`config.mk`:
```
export PLATFORM = asap7
export DESIGN_NAME = rs_encode_stream_in_blocker_flat
export DESIGN_NICKNAME = d
export VERILOG_FILES = /design/src/rtl/rs_encode_stream_in_blocker_if.sv /design/src/rtl/rs_encode_stream_in_blocker.sv /design/src/flat_wrapper.sv
export SDC_FILE = /design/constraint.sdc
export NUM_CORES = 1
export LEC_CHECK = 0
export ABC_AREA = 1
export BUFFER_PORTS_ARGS = -buffer_cell BUFx2_ASAP7_75t_R
export CELL_PAD_IN_SITES_DETAIL_PLACEMENT = 0
export CELL_PAD_IN_SITES_GLOBAL_PLACEMENT = 2
export CORE_UTILIZATION = 13
export CORNER = BC
export CTS_BUF_LIST = BUFx4_ASAP7_75t_R BUFx8_ASAP7_75t_R
export DETAILED_ROUTE_END_ITERATION = 10
export GPL_TIMING_DRIVEN = 0
export HOLD_SLACK_MARGIN = 3.0
export PLACE_DENSITY = 0.77
export SYNTH_ARGS = -nofsm -noshare
export SYNTH_HDL_FRONTEND = slang
export SYNTH_SLANG_ARGS = --single-unit
```
`constraint.sdc`:
```
# times in ps, capacitances in fF
create_clock -name clk -period 190 [get_ports clk]
set_clock_uncertainty 5 [all_clocks]
set_input_delay 38 -clock clk [delete_from_list [all_inputs] [get_ports clk]]
set_output_delay 38 -clock clk [all_outputs]
set_load 2 [all_outputs]
```
`src/rtl/rs_encode_stream_in_blocker_if.sv`:
```
// Request, input-line and output-line handshakes of the RS encoder stream-in blocker.
// slave = blocker side, master = surrounding environment side.
interface rs_encode_stream_in_blocker_if #(
   parameter int DATA_W         = 256,
   parameter int MAX_REQ_BLOCKS = 64
);
   localparam int MAX_REQ_BLOCKS_W = $clog2(MAX_REQ_BLOCKS);

   logic                      req_val;
   logic [MAX_REQ_BLOCKS_W:0] req_num_blocks;
   logic                      req_rdy;
   logic                      data_val;
   logic [DATA_W-1:0]         data;
   logic                      data_rdy;
   logic                      line_val;
   logic [DATA_W-1:0]         line_data;
   logic                      line_block_last;
   logic                      line_req_last;
   logic                      line_rdy;
   logic [MAX_REQ_BLOCKS_W:0] req_num_blocks_q;
   logic                      busy;

   modport slave (
      input  req_val, req_num_blocks, data_val, data, line_rdy,
      output req_rdy, data_rdy, line_val, line_data, line_block_last, line_req_last,
             req_num_blocks_q, busy
   );

   modport master (
      output req_val, req_num_blocks, data_val, data, line_rdy,
      input  req_rdy, data_rdy, line_val, line_data, line_block_last, line_req_last,
             req_num_blocks_q, busy
   );
endinterface

```
`src/rtl/rs_encode_stream_in_blocker.sv`:
```
// Stream-in blocker: slices input lines into RS data blocks, masks the tail, appends zero pad lines.
// Optional statistics counters are enabled by defining RS_STREAM_IN_STATS_EN.
module rs_encode_stream_in_blocker #(
   parameter int DATA_W         = 256,
   parameter int RS_DATA_BYTES  = 223,
   parameter int NUM_PAD_LINES  = 1,
   parameter int MAX_REQ_BLOCKS = 64
) (
   input  logic clk,
   input  logic rst,
   rs_encode_stream_in_blocker_if.slave bus
`ifdef RS_STREAM_IN_STATS_EN
   ,
   output logic [31:0] stat_lines_in,
   output logic [31:0] stat_reqs_done
`endif
);

   localparam int DATA_BYTES     = DATA_W / 8;
   localparam int NUM_DATA_LINES = (RS_DATA_BYTES + DATA_BYTES - 1) / DATA_BYTES;
   localparam int TOTAL_LINES    = NUM_DATA_LINES + NUM_PAD_LINES;
   localparam int LC_W           = (TOTAL_LINES > 1) ? $clog2(TOTAL_LINES) : 1;
   localparam int BLK_W          = $clog2(MAX_REQ_BLOCKS) + 1;
   localparam int LAST_BYTES     = RS_DATA_BYTES - (NUM_DATA_LINES - 1) * DATA_BYTES;

   localparam logic [LC_W-1:0] LAST_DATA_IDX = LC_W'(NUM_DATA_LINES - 1);
   localparam logic [LC_W-1:0] LAST_LINE_IDX = LC_W'(TOTAL_LINES - 1);

   // Byte 0 sits in the MSBs; bytes past the end of the RS block are forced to zero.
   function automatic logic [DATA_W-1:0] tail_mask_f();
      logic [DATA_W-1:0] m;
      m = '0;
      for (int i = 0; i < DATA_BYTES; i++) begin
         if (i < LAST_BYTES) m[DATA_W-1-8*i -: 8] = 8'hFF;
      end
      return m;
   endfunction

   localparam logic [DATA_W-1:0] TAIL_MASK = tail_mask_f();

   typedef enum logic [1:0] {
      S_IDLE = 2'd0,
      S_DATA = 2'd1,
      S_PAD  = 2'd2
   } state_t;

   state_t            state_q, state_d;
   logic [LC_W-1:0]   line_cnt_q, line_cnt_d;
   logic [BLK_W-1:0]  blk_cnt_q, blk_cnt_d;
   logic [BLK_W-1:0]  num_q, num_d;

   logic              req_rdy_c, data_rdy_c, line_val_c;
   logic [DATA_W-1:0] line_data_c;
   logic              block_last_c, req_last_c;
   logic              line_hs, data_hs, zero_req;

   always_comb begin
      // NOTE: every signal gets a default before the case so no path leaves it unassigned (no latches).
      state_d      = state_q;
      line_cnt_d   = line_cnt_q;
      blk_cnt_d    = blk_cnt_q;
      num_d        = num_q;
      req_rdy_c    = 1'b0;
      data_rdy_c   = 1'b0;
      line_val_c   = 1'b0;
      line_data_c  = '0;
      block_last_c = 1'b0;
      req_last_c   = 1'b0;
      line_hs      = 1'b0;
      data_hs      = 1'b0;
      zero_req     = 1'b0;

      case (state_q)
         S_IDLE: begin
            req_rdy_c = 1'b1;
            if (bus.req_val) begin
               num_d      = bus.req_num_blocks;
               line_cnt_d = '0;
               blk_cnt_d  = '0;
               if (bus.req_num_blocks != '0) state_d = S_DATA;
               else                          zero_req = 1'b1;
            end
         end
         S_DATA: begin
            line_val_c   = bus.data_val;
            data_rdy_c   = bus.line_rdy;
            line_data_c  = (line_cnt_q == LAST_DATA_IDX) ? (bus.data & TAIL_MASK) : bus.data;
            block_last_c = (line_cnt_q == LAST_LINE_IDX);
            line_hs      = bus.data_val && bus.line_rdy;
            data_hs      = line_hs;
         end
         S_PAD: begin
            line_val_c   = 1'b1;
            block_last_c = (line_cnt_q == LAST_LINE_IDX);
            line_hs      = bus.line_rdy;
         end
         default: state_d = S_IDLE;
      endcase

      req_last_c = block_last_c && (blk_cnt_q == num_q - BLK_W'(1));

      // With no pad lines the last data index is also the block-last index, so that branch wins.
      if (line_hs) begin
         if (block_last_c) begin
            line_cnt_d = '0;
            if (req_last_c) begin
               state_d = S_IDLE;
            end else begin
               blk_cnt_d = blk_cnt_q + BLK_W'(1);
               state_d   = S_DATA;
            end
         end else begin
            line_cnt_d = line_cnt_q + LC_W'(1);
            if (state_q == S_DATA && line_cnt_q == LAST_DATA_IDX) state_d = S_PAD;
         end
      end
   end

   // NOTE: sequential state uses non-blocking assignments so all registers update from pre-edge values.
   always_ff @(posedge clk) begin
      if (rst) begin
         state_q    <= S_IDLE;
         line_cnt_q <= '0;
         blk_cnt_q  <= '0;
         num_q      <= '0;
      end else begin
         state_q    <= state_d;
         line_cnt_q <= line_cnt_d;
         blk_cnt_q  <= blk_cnt_d;
         num_q      <= num_d;
      end
   end

   // Outputs read as zero for the whole time rst is held, not just after the first edge.
   assign bus.req_rdy          = !rst && req_rdy_c;
   assign bus.data_rdy         = !rst && data_rdy_c;
   assign bus.line_val         = !rst && line_val_c;
   assign bus.line_data        = rst ? '0 : line_data_c;
   assign bus.line_block_last  = !rst && block_last_c;
   assign bus.line_req_last    = !rst && req_last_c;
   assign bus.req_num_blocks_q = rst ? '0 : num_q;
   assign bus.busy             = !rst && (state_q != S_IDLE);

`ifdef RS_STREAM_IN_STATS_EN
   logic [31:0] stat_lines_q, stat_reqs_q;

   // Zero-block requests complete instantly, so they count as finished requests too.
   always_ff @(posedge clk) begin
      if (rst) begin
         stat_lines_q <= '0;
         stat_reqs_q  <= '0;
      end else begin
         if (data_hs) stat_lines_q <= stat_lines_q + 32'd1;
         if ((line_hs && req_last_c) || zero_req) stat_reqs_q <= stat_reqs_q + 32'd1;
      end
   end

   assign stat_lines_in  = stat_lines_q;
   assign stat_reqs_done = stat_reqs_q;
`endif

endmodule

```
`src/flat_wrapper.sv`:
```
// flat-port wrapper written by rule: the top's interface ports become plain ports
module rs_encode_stream_in_blocker_flat 
#(
   parameter int DATA_W         = 256,
   parameter int RS_DATA_BYTES  = 223,
   parameter int NUM_PAD_LINES  = 1,
   parameter int MAX_REQ_BLOCKS = 64
)
  (clk, rst, bus_req_val, bus_req_num_blocks, bus_data_val, bus_data, bus_line_rdy, bus_req_rdy, bus_data_rdy, bus_line_val, bus_line_data, bus_line_block_last, bus_line_req_last, bus_req_num_blocks_q, bus_busy);
  rs_encode_stream_in_blocker_if #(.DATA_W(DATA_W), .MAX_REQ_BLOCKS(MAX_REQ_BLOCKS)) bus_i ();
  input  logic clk;
  input  logic rst;
  input wire logic [$bits(bus_i.req_val)-1:0] bus_req_val;
  input wire logic [$bits(bus_i.req_num_blocks)-1:0] bus_req_num_blocks;
  input wire logic [$bits(bus_i.data_val)-1:0] bus_data_val;
  input wire logic [$bits(bus_i.data)-1:0] bus_data;
  input wire logic [$bits(bus_i.line_rdy)-1:0] bus_line_rdy;
  output wire logic [$bits(bus_i.req_rdy)-1:0] bus_req_rdy;
  output wire logic [$bits(bus_i.data_rdy)-1:0] bus_data_rdy;
  output wire logic [$bits(bus_i.line_val)-1:0] bus_line_val;
  output wire logic [$bits(bus_i.line_data)-1:0] bus_line_data;
  output wire logic [$bits(bus_i.line_block_last)-1:0] bus_line_block_last;
  output wire logic [$bits(bus_i.line_req_last)-1:0] bus_line_req_last;
  output wire logic [$bits(bus_i.req_num_blocks_q)-1:0] bus_req_num_blocks_q;
  output wire logic [$bits(bus_i.busy)-1:0] bus_busy;
  assign bus_i.req_val = bus_req_val;
  assign bus_i.req_num_blocks = bus_req_num_blocks;
  assign bus_i.data_val = bus_data_val;
  assign bus_i.data = bus_data;
  assign bus_i.line_rdy = bus_line_rdy;
  assign bus_req_rdy = bus_i.req_rdy;
  assign bus_data_rdy = bus_i.data_rdy;
  assign bus_line_val = bus_i.line_val;
  assign bus_line_data = bus_i.line_data;
  assign bus_line_block_last = bus_i.line_block_last;
  assign bus_line_req_last = bus_i.line_req_last;
  assign bus_req_num_blocks_q = bus_i.req_num_blocks_q;
  assign bus_busy = bus_i.busy;
  rs_encode_stream_in_blocker #(.DATA_W(DATA_W), .RS_DATA_BYTES(RS_DATA_BYTES), .NUM_PAD_LINES(NUM_PAD_LINES), .MAX_REQ_BLOCKS(MAX_REQ_BLOCKS)) u_core (.clk(clk), .rst(rst), .bus(bus_i));
endmodule
```
==> results.yml, run 1 <==
run_status:
  run_status: "finished with violations"
  failed_checks: "setup timing"
critical_path:
  endpoint: "bus_line_req_last"
  worstSetupEndpointType: "primary output"
  critical_path.reg2reg.endpoint: "u_core.blk_cnt_q[6]"
  worst_r2r_path_depth: 12
  critical_path.startpoint: "u_core.num_q[1]"
  critPathKind: "flop to primary output"
  timing.rr.start: "u_core.state_q[0]"
  critical_path_required_ps: 147
  worst_ep_arrival_time_ps: 218
  critPathMaxFanout: 6
  reg2reg_setup_slack_ps: -39
  startpoint_type: "flop"
timing:
  period_minus_slack_ps: 261
  final.setup.worst_slack_ps: -70.7
  tightestPinTransition_ps: 66.0
  totalNegativeSetupSlack_ps: -13053
  pins_over_their_slew_limit: 0
  rsz0062_at_grt: "true"
  slew_headroom: 0.794
  timing_hold_violations_final: 0
  max_freq_mhz: 3840
  timing.hold.ws_ps: 7.16
  final-setup-viol-count: 273
  min_period_over_period: 1.37
synthesis:
  yosysTopAreaCell: "AND3x1"
  synthCells: 499
  yosys-top-cells-area: "AND3x1 48%, DFFHQNx1 11%, BUFx2 9.3%, NOR2x1 4.3%, NAND2x1 4.1%"
  synth_warnings: 1
  yosysSeqAreaShare: 0.114
  count_of_distinct_cell_types_in_the_synthesized_netlist: 25
  yosys_register_bits: 19
  synthesis.nets: 767
  fraction_of_synthesized_cell_area_taken_by_the_top_area_cell_type: 0.476
  syn_area_per_cell_um2: 0.0972
  netlist_area_um2: 48.5
final_layout:
  multi_input_area_um2: 37.6
  n_antenna_cell: 0
  mostFrequentLayoutCell: "BUFx2"
  stdcell_count: 1245
  drive_above_1_share: 0.661
  finalInstanceArea_um2: 114
  fin_nets: 1372
  final_cell_mix: "304 x BUFx2, 273 x BUFx3, 260 x AND3x1"
  area_growth_pct: 136
  layout.filler_cells: 1783
  register_area_um2: 5.57
place:
  routability_driven_placement_congestion_ratio: 0.586
  place.detailed.hpwl_mm: 2.72
  post_dp_area_um2: 91.7
  placed_cells_incl_taps: 1176
  portBuffers: 535
power_and_ir_drop:
  post_layout_total_power_w: 0.00110
  cellPowerDensity_nw_per_um2: 9660
  vdd.ir_drop.worst_v: 0.00305
  power_leakage_nw: 88.9
drt:
  dr_wl_m3_mm: 1.45
  post_drt_wl_per_cell_um: 2.73
  ant_nets: 0
  route.m4.wl_um: 440
  routed-via-count: 7819
  wirelength_mm: 3.40
  drt_first_pass_iters: 2
  routedLengthm2_mm: 1.16
  average_vias_per_placed_instance: 6.28
  remaining_drc_errors: 0
  drt_iter0_drc: 114
floorplanning:
  start_util: 0.131
  die_height_um: 21.3
  floorplan.die.width_um: 21.3
  fp-row-count: 71
  design.core.area_um2: 370
  die_area_um2: 454
  boundaryPins: 537
clock_tree:
  clk_root_buffer_cell: "BUFx4"
  ctsLongestPathBuffers: 2
  insertion_delay_ps: 40
  htree_levels: 1
  worst_setup_hold_path_clk_slew_ps: 19
  cts_num_sinks: 19
  number_of_cts_inserted_buffers: 3
  cts_tree: "done"
flow_run:
  max_cap_violations: 0
global_routing:
  grt_max_degree: 12
  grt_pass1_vias: 7592
  grtUsageTotal: 0.0836
  grt-ovfl-total: 0
  grt_first_pass_wirelength_mm: 4.72
worst_hold_path:
  timing.hold.worst.class: "input port to flop"
## worst max-delay path, cell delays in order, from the launching register on
cell and delay [ps]:
DFFHQNx1 40, BUFx6f 17, NAND2x2 13, BUFx6f 17, OAI21x1 12, INVx1 9, OAI21x1 10, NAND2x1 11
NOR3x1 12, AND3x1 20, BUFx3 14
## cell usage after synthesis, drive strengths merged
| master | instances |
|---|---|
| BUF | 68 |
| NAND2 | 25 |
| OAI21 | 9 |
| OA211 | 5 |
| AOI21 | 13 |
| OR4 | 2 |
| AND4 | 1 |
| NOR3 | 4 |
| AND3 | 264 |
| AND2 | 6 |
| XOR2 | 6 |
| NAND3 | 4 |
| XNOR2 | 2 |
| OA21 | 13 |
| NOR2 | 28 |
| AO21 | 5 |
| INV | 25 |
| DFFHQN | 19 |
## where the power goes
| part | internal, W | total [W] | leakage (nW) | switching, W |
|---|---|---|---|---|
| Sequential | 0.000158 | 0.000163 | 3.19 | 0.00000517 |
| Combinational | 0.000502 | 0.000848 | 85.4 | 0.000346 |
| Clock | 0.0000398 | 0.0000928 | 0.261 | 0.0000530 |
## flip-flops by register name (all words and copies together) (netlist names)
name               flops
u_core.state_q         2
u_core.num_q           7
u_core.blk_cnt_q       7
u_core.line_cnt_q      3
## what timing repair did
item	4_1_cts	5_1_grt
setup endpoints to repair	270	274
gates cloned	31	1
hold buffers	0	0
resized for setup	467	66
pin swaps	31	31
setup buffers	35	20
## kinds of logic after synthesis
kind of cell | after synthesis | synth area share
compound gates | 45 | 0.101
xor+xnor | 8 | 0.0268
buf+inv | 93 | 0.135
flops | 19 | 0.114
simple gates | 334 | 0.623
## stage by stage
step           utilization  worst slack (ps)
2_1_floorplan            -             -24.0
3_3_place_gp         0.248             -45.2
3_5_place_dp         0.248             -45.7
4_1_cts              0.305             -72.6
5_1_grt              0.309             -78.9
6_report             0.309             -70.7
## metal layers
layer,track usage,up-vias
M1,-,2940
M6,0,0
M5,0.0451,2
M4,0.0413,339
M2,0.165,3794
M3,0.160,744
M7,0,-
## area by class of cell
class                           count  share of cell area
Buffer                             60              0.0772
Clock buffer                        3             0.00268
Clock inverter                      1            0.000510
Inverter                           25              0.0112
Multi-Input combinational cell    389               0.329
Sequential cell                    19              0.0487
Tap cell                          142              0.0362
Timing Repair Buffer              606               0.495
## worst min path at each step
stage,startpoint,end,cells after the start
3_3_place_gp,u_core.blk_cnt_q[5],u_core.blk_cnt_q[5],3
6_report,bus_req_num_blocks[5],u_core.num_q[5],2
5_1_grt,bus_req_num_blocks[5],u_core.num_q[5],2
3_5_place_dp,u_core.blk_cnt_q[5],u_core.blk_cnt_q[5],3
4_1_cts,bus_req_num_blocks[5],u_core.num_q[5],2
2_1_floorplan,bus_req_num_blocks[4],u_core.num_q[4],1
Power figures use the tool's default switching activity.
==> run 2: changes to the inputs <==
GPL_TIMING_DRIVEN = not set   (was 0)
==> run 2 against run 1 <==
The run still ends with setup timing unresolved; combinational power decreased by 7.7%; cell count decreased by 0.48%; die area unchanged; register-to-register slack improved by 9 ps; sequential share of layout area increased by 0.12 points; count of clock-buffer cells in the layout unchanged; sequential cell count unchanged; maximum frequency increased by 1.5%; hold slack improved by 1.3 ps; non-clock buffer count decreased by 9.
==> results.yml, run 2 (synthesis gave the netlist of run 1 again) <==
critical_path:
  worstSetupEndpointType: "primary output"
  critical_path.reg2reg.endpoint: "u_core.blk_cnt_q[2]"
  worst_ep_arrival_time_ps: 214
  critical_path_depth: 7
  crit_buf_inv: 1
  startpoint_type: "flop"
  critPathMaxFanout: 5
  worst_r2r_path_depth: 11
  ordered_list_of_cells_on_the_worst_path: "NAND2x2 -> NOR2x2 -> NAND3x2 -> XOR2x1 -> NOR3x1 -> AND3x1 -> BUFx3"
  reg2reg_setup_slack_ps: -30
  critPathTopFamily: "simple AND/OR/NAND/NOR gates"
  endpoint: "bus_line_req_last"
  crit_path_top_delay_cell: "DFFHQNx1"
  critical_path_required_ps: 147
  critPathKind: "flop to primary output"
  timing.rr.start: "u_core.state_q[0]"
  critical_path.startpoint: "u_core.num_q[0]"
  slowest_delay_ps: 46
power_and_ir_drop:
  cellPowerDensity_nw_per_um2: 9330
  power.share.sequential: 0.158
  vdd.ir_drop.worst_v: 0.00344
  power_leakage_nw: 87.8
  internal_power_w: 0.000651
  swShare: 0.373
  netSwitchingPower_w: 0.000387
  combPwrFrac: 0.754
  clkPwrFrac: 0.088
place:
  portBuffers: 536
  routability_driven_placement_congestion_ratio: 0.586
  place.detailed.hpwl_mm: 2.52
  detailedPlace.worstSlack_ps: -27.2
  post_dp_area_um2: 93.5
global_routing:
  grt-ovfl-total: 0
  grt_first_pass_wirelength_mm: 4.55
  grtUsageTotal: 0.0805
  grt_pass1_vias: 7327
  grt_max_degree: 34
clock_tree:
  cts_num_sinks: 19
  ctsLongestPathBuffers: 2
  insertion_delay_ps: 40
  cts_tree: "done"
  htree_levels: 1
  number_of_cts_inserted_buffers: 3
  clk_root_buffer_cell: "BUFx4"
  worst_setup_hold_path_clk_slew_ps: 18
floorplanning:
  fp-row-count: 71
  design.core.area_um2: 370
  start_util: 0.131
  floorplan.die.width_um: 21.3
  boundaryPins: 537
  die_height_um: 21.3
  die_area_um2: 454
drt:
  average_vias_per_placed_instance: 6.35
  routed-via-count: 7865
  post_drt_wl_per_cell_um: 2.65
  drt_first_pass_iters: 3
  wirelength_mm: 3.28
  ant_nets: 0
  drt_iter0_drc: 143
  remaining_drc_errors: 0
final_layout:
  n_antenna_cell: 0
  biggestRegsByFlops: "u_core.blk_cnt_q: 7 flops, u_core.num_q: 7 flops, u_core.line_cnt_q: 3 flops"
  multi_input_area_um2: 38.2
  fin_nets: 1366
  final_cell_mix: "304 x BUFx3, 274 x BUFx2, 261 x AND3x1"
  drive_above_1_share: 0.658
  finalInstanceArea_um2: 111
  mostFrequentLayoutCell: "BUFx3"
  area_growth_pct: 130
  utilization: 0.301
  register_area_um2: 5.55
  layout.filler_cells: 1790
worst_hold_path:
  timing.hold.worst.class: "input port to flop"
flow_run:
  max_cap_violations: 0
timing:
  final.setup.worst_slack_ps: -66.8
  min_period_over_period: 1.35
  rsz0062_at_grt: "true"
  period_minus_slack_ps: 257
  tightestPinTransition_ps: 63.1
  pins_over_their_slew_limit: 0
  totalNegativeSetupSlack_ps: -11325
  timing_hold_violations_final: 0
  timing.hold.ws_ps: 8.46
  max_freq_mhz: 3890
  final-setup-viol-count: 273
  slew_headroom: 0.803
run_status:
  failed_checks: "setup timing"
  run_status: "finished with violations"
## run 2: cell types whose count changed in the layout (fill, tap and decap cells not counted), moves of 2 or more
cell and delta:
BUFx16f +2, BUFx12f -27, BUFx3 +31, BUFx6f +17, BUFx8 -2, AND2x6 +2
INVx3 +3, BUFx2 -30
## run 2: cell type report
type,count,share of cell area
multi-input combinational,392,0.343
timing repair buffer,657,0.556
clock buffer,3,0.00275
tap,142,0.0372
inverter,25,0.0111
clock inverter,1,0.000524
sequential,19,0.0499
## run 2: routing by layer
| layer | routed length (um) | vias up | track usage |
|---|---|---|---|
| M1 | - | 2930 | - |
| M2 | 1100 | 3859 | 0.159 |
| M3 | 1420 | 746 | 0.154 |
| M4 | 429 | 330 | 0.0413 |
| M5 | 329 | 0 | 0.0422 |
| M6 | 0 | 0 | 0 |
| M7 | 0 | - | 0 |
## run 2: worst min-delay path by stage
stage                                      from              end  slack, ps  cells past startpoint
after global routing      bus_req_num_blocks[2]  u_core.num_q[2]          8                      2
after global placement    bus_req_num_blocks[5]  u_core.num_q[5]         52                      2
after detailed placement  bus_req_num_blocks[0]  u_core.num_q[0]         52                      2
after floorplan           bus_req_num_blocks[4]  u_core.num_q[4]         39                      1
after CTS                 bus_req_num_blocks[0]  u_core.num_q[0]          9                      2
final                     bus_req_num_blocks[0]  u_core.num_q[0]          8                      2
## run 2: through the flow
step	instances	power [W]
after CTS	1235	0.00102
after global routing	1239	0.00107
after floorplan	499	0.000479
after global placement	1176	0.000749
after detailed placement	1176	0.000747
final	1239	0.00104
## run 2: power by group through the flow
stage               sequential, W   clock, W  combinational, W
floorplan                0.000168          0          0.000312
global placement         0.000169          0          0.000580
detailed placement       0.000169          0          0.000578
CTS                      0.000164  0.0000928          0.000766
global route             0.000164  0.0000972          0.000813
finish                   0.000164  0.0000915          0.000783
## run 2: what timing repair did
| item | 4_1_cts | 5_1_grt |
|---|---|---|
| hold buffers | 0 | 0 |
| gates cloned | 31 | 0 |
| endpoints found under the setup margin | 269 | 276 |
| setup buffers | 24 | 16 |
| resized for setup | 361 | 43 |
| pin swaps | 28 | 31 |
## run 2: worst register-to-register path, stage by stage (launching register included)
cell      delay [ps]
DFFHQNx1          42
INVx2             15
AND2x6            25
BUFx6f            18
AO21x2            16
BUFx3             14
AND3x4            21
INVx3              7
AOI21x1           10
BUFx6f            18
AOI21x1           15
NOR2x2             8
==> run 3: changes to the inputs <==
CAP_MARGIN = 5   (was not set)
CORE_MARGIN = 2.5   (was not set)
==> run 3 against run 2 <==
The flow still finishes with violations (setup timing); setup slack better by 1.3 ps; cell area is 0.82% higher; wire length is 27% higher; clock power is 0.4% lower; sequential share of layout area hardly changed; non-clock buffer count is 10 higher; sequential cell count stayed put; register-to-register slack worse by 4 ps; maximum frequency is 0.49% higher; combinational power is 1% higher; critical path type unchanged; highest routed layer unchanged.
==> results.yml, run 3 (synthesis gave the netlist of run 1 again) <==
run_status:
  run_status: "finished with violations"
  failed_checks: "setup timing"
drt:
  remaining_drc_errors: 0
  ant_nets: 0
  drt_first_pass_iters: 4
  wirelength_mm: 4.16
  average_vias_per_placed_instance: 6.14
  dr_wl_m3_mm: 1.54
  drt_iter0_drc: 140
  post_drt_wl_per_cell_um: 3.34
  routedLengthm2_mm: 1.17
  route.m4.wl_um: 867
  routed-via-count: 7638
  dr.max_layer_used: "M5"
clock_tree:
  cts_num_sinks: 19
  htree_levels: 1
  cts_tree: "done"
  clk_root_buffer_cell: "BUFx4"
  number_of_cts_inserted_buffers: 3
  worst_setup_hold_path_clk_slew_ps: 18
  ctsLongestPathBuffers: 2
  insertion_delay_ps: 40
floorplanning:
  die_height_um: 24.3
  start_util: 0.133
  boundaryPins: 537
  die_area_um2: 591
  fp-row-count: 70
  floorplan.die.width_um: 24.3
  design.core.area_um2: 363
timing:
  tightestPinTransition_ps: 54.8
  pins_over_their_slew_limit: 0
  slew_headroom: 0.829
  rsz0062_at_grt: "true"
  period_minus_slack_ps: 256
  final-setup-viol-count: 274
  timing_hold_violations_final: 0
  totalNegativeSetupSlack_ps: -12225
  min_period_over_period: 1.34
  final.setup.worst_slack_ps: -65.5
  max_freq_mhz: 3910
final_layout:
  fin_nets: 1373
  layout.filler_cells: 1758
  utilization: 0.309
  drive_above_1_share: 0.663
  area_growth_pct: 131
  finalInstanceArea_um2: 112
  final_cell_mix: "311 x BUFx3, 271 x BUFx2, 261 x AND3x1"
  multi_input_area_um2: 37.8
  n_antenna_cell: 0
  register_area_um2: 5.55
  biggestRegsByFlops: "u_core.blk_cnt_q: 7 flops, u_core.num_q: 7 flops, u_core.line_cnt_q: 3 flops"
  mostFrequentLayoutCell: "BUFx3"
  stdcell_count: 1244
power_and_ir_drop:
  cellPowerDensity_nw_per_um2: 9330
  power_leakage_nw: 88.7
  vdd.ir_drop.worst_v: 0.00282
  post_layout_total_power_w: 0.00105
critical_path:
  critPathKind: "flop to primary output"
  reg2reg_setup_slack_ps: -35
  ordered_list_of_cells_on_the_worst_path: "NAND2x2 -> BUFx3 -> OAI21x1 -> INVx1 -> OAI21x1 -> NAND2x1 -> NOR3x1 -> AND3x1 -> BUFx3"
  worst_ep_arrival_time_ps: 213
  worst_r2r_path_depth: 12
  critPathMaxFanout: 4
  critPathTopFamily: "simple AND/OR/NAND/NOR gates"
  worstSetupEndpointType: "primary output"
  timing.rr.start: "u_core.state_q[0]"
  crit_buf_inv: 3
  crit_path_top_delay_cell: "DFFHQNx1"
  critical_path_required_ps: 147
  slowest_delay_ps: 47
  critical_path.reg2reg.endpoint: "u_core.blk_cnt_q[1]"
  startpoint_type: "flop"
flow_run:
  max_cap_violations: 0
global_routing:
  grt_first_pass_wirelength_mm: 5.44
  grt_max_degree: 30
  grt-ovfl-total: 0
  grt_pass1_vias: 7207
  grtUsageTotal: 0.0776
worst_hold_path:
  worstHoldEndpoint: "u_core.num_q[0]"
  timing.hold.worst.class: "input port to flop"
  number_of_instances_on_the_worst_hold_path: 2
  hold_path_startpoint: "bus_req_num_blocks[0]"
place:
  placed_cells_incl_taps: 1179
  routability_driven_placement_congestion_ratio: 0.564
  post_dp_area_um2: 94.0
  portBuffers: 536
  place.detailed.hpwl_mm: 3.54
-- run 3: routing by layer --
metal  global-route usage  vias up
M6                      0        0
M4                 0.0775      294
M1                      -     2941
M3                  0.130      727
M2                  0.127     3676
M5                 0.0561        0
M7                      0        -
-- run 3: power by group --
part	internal (W)	leakage, nW	switching [W]
Clock	0.0000398	0.261	0.0000514
Sequential	0.000157	3.15	0.00000569
Combinational	0.000461	85.3	0.000332
Total	0.000658	88.7	0.000389
-- run 3: layout make-up --
| class | count | share of cell area |
|---|---|---|
| clock buffers | 3 | 0.00273 |
| multi-input cells | 389 | 0.337 |
| inverters | 25 | 0.0112 |
| repair buffers | 667 | 0.563 |
| flip-flops and latches | 19 | 0.0495 |
| well taps | 140 | 0.0364 |
| clock inverters | 1 | 0.000520 |
-- run 3: timing repair --
item                       4_1_cts  5_1_grt
setup buffers                   22       15
pin swaps                       11       47
setup endpoints to repair      269      277
gates resized for setup        356       70
cloned                          28        1
hold buffers                     0        0
-- run 3: worst max-delay path by stage --
| stage | from | endpoint | slack [ps] | depth (start not counted) |
|---|---|---|---|---|
| floorplan | u_core.num_q[1] | u_core.blk_cnt_q[2] | -24 | 9 |
| global placement | u_core.num_q[0] | bus_line_req_last | -27 | 9 |
| detailed placement | u_core.num_q[0] | bus_line_req_last | -27 | 9 |
| CTS | u_core.num_q[0] | bus_line_req_last | -66 | 9 |
| global route | u_core.num_q[0] | bus_line_req_last | -74 | 8 |
| finish | u_core.num_q[0] | bus_line_req_last | -66 | 9 |
-- run 3: worst reg2reg max path, stage delays in order (launching register included) --
cell,delay (ps)
DFFHQNx1,42
INVx2,14
BUFx3,17
AND2x4,17
BUFx6f,14
AO21x2,18
BUFx3,14
AND3x4,21
INVx3,8
AOI21x1,11
BUFx6f,19
NAND2x2,9
AOI21x1,8
-- run 3: per-stage QoR --
| step | setup WS, ps | hold WS (ps) |
|---|---|---|
| CTS | -66.4 | 8.29 |
| floorplan | -24.0 | 38.6 |
| finish | -65.5 | 8.20 |
| global placement | -27.0 | 52.1 |
| global route | -73.9 | 6.06 |
| detailed placement | -27.1 | 51.9 |
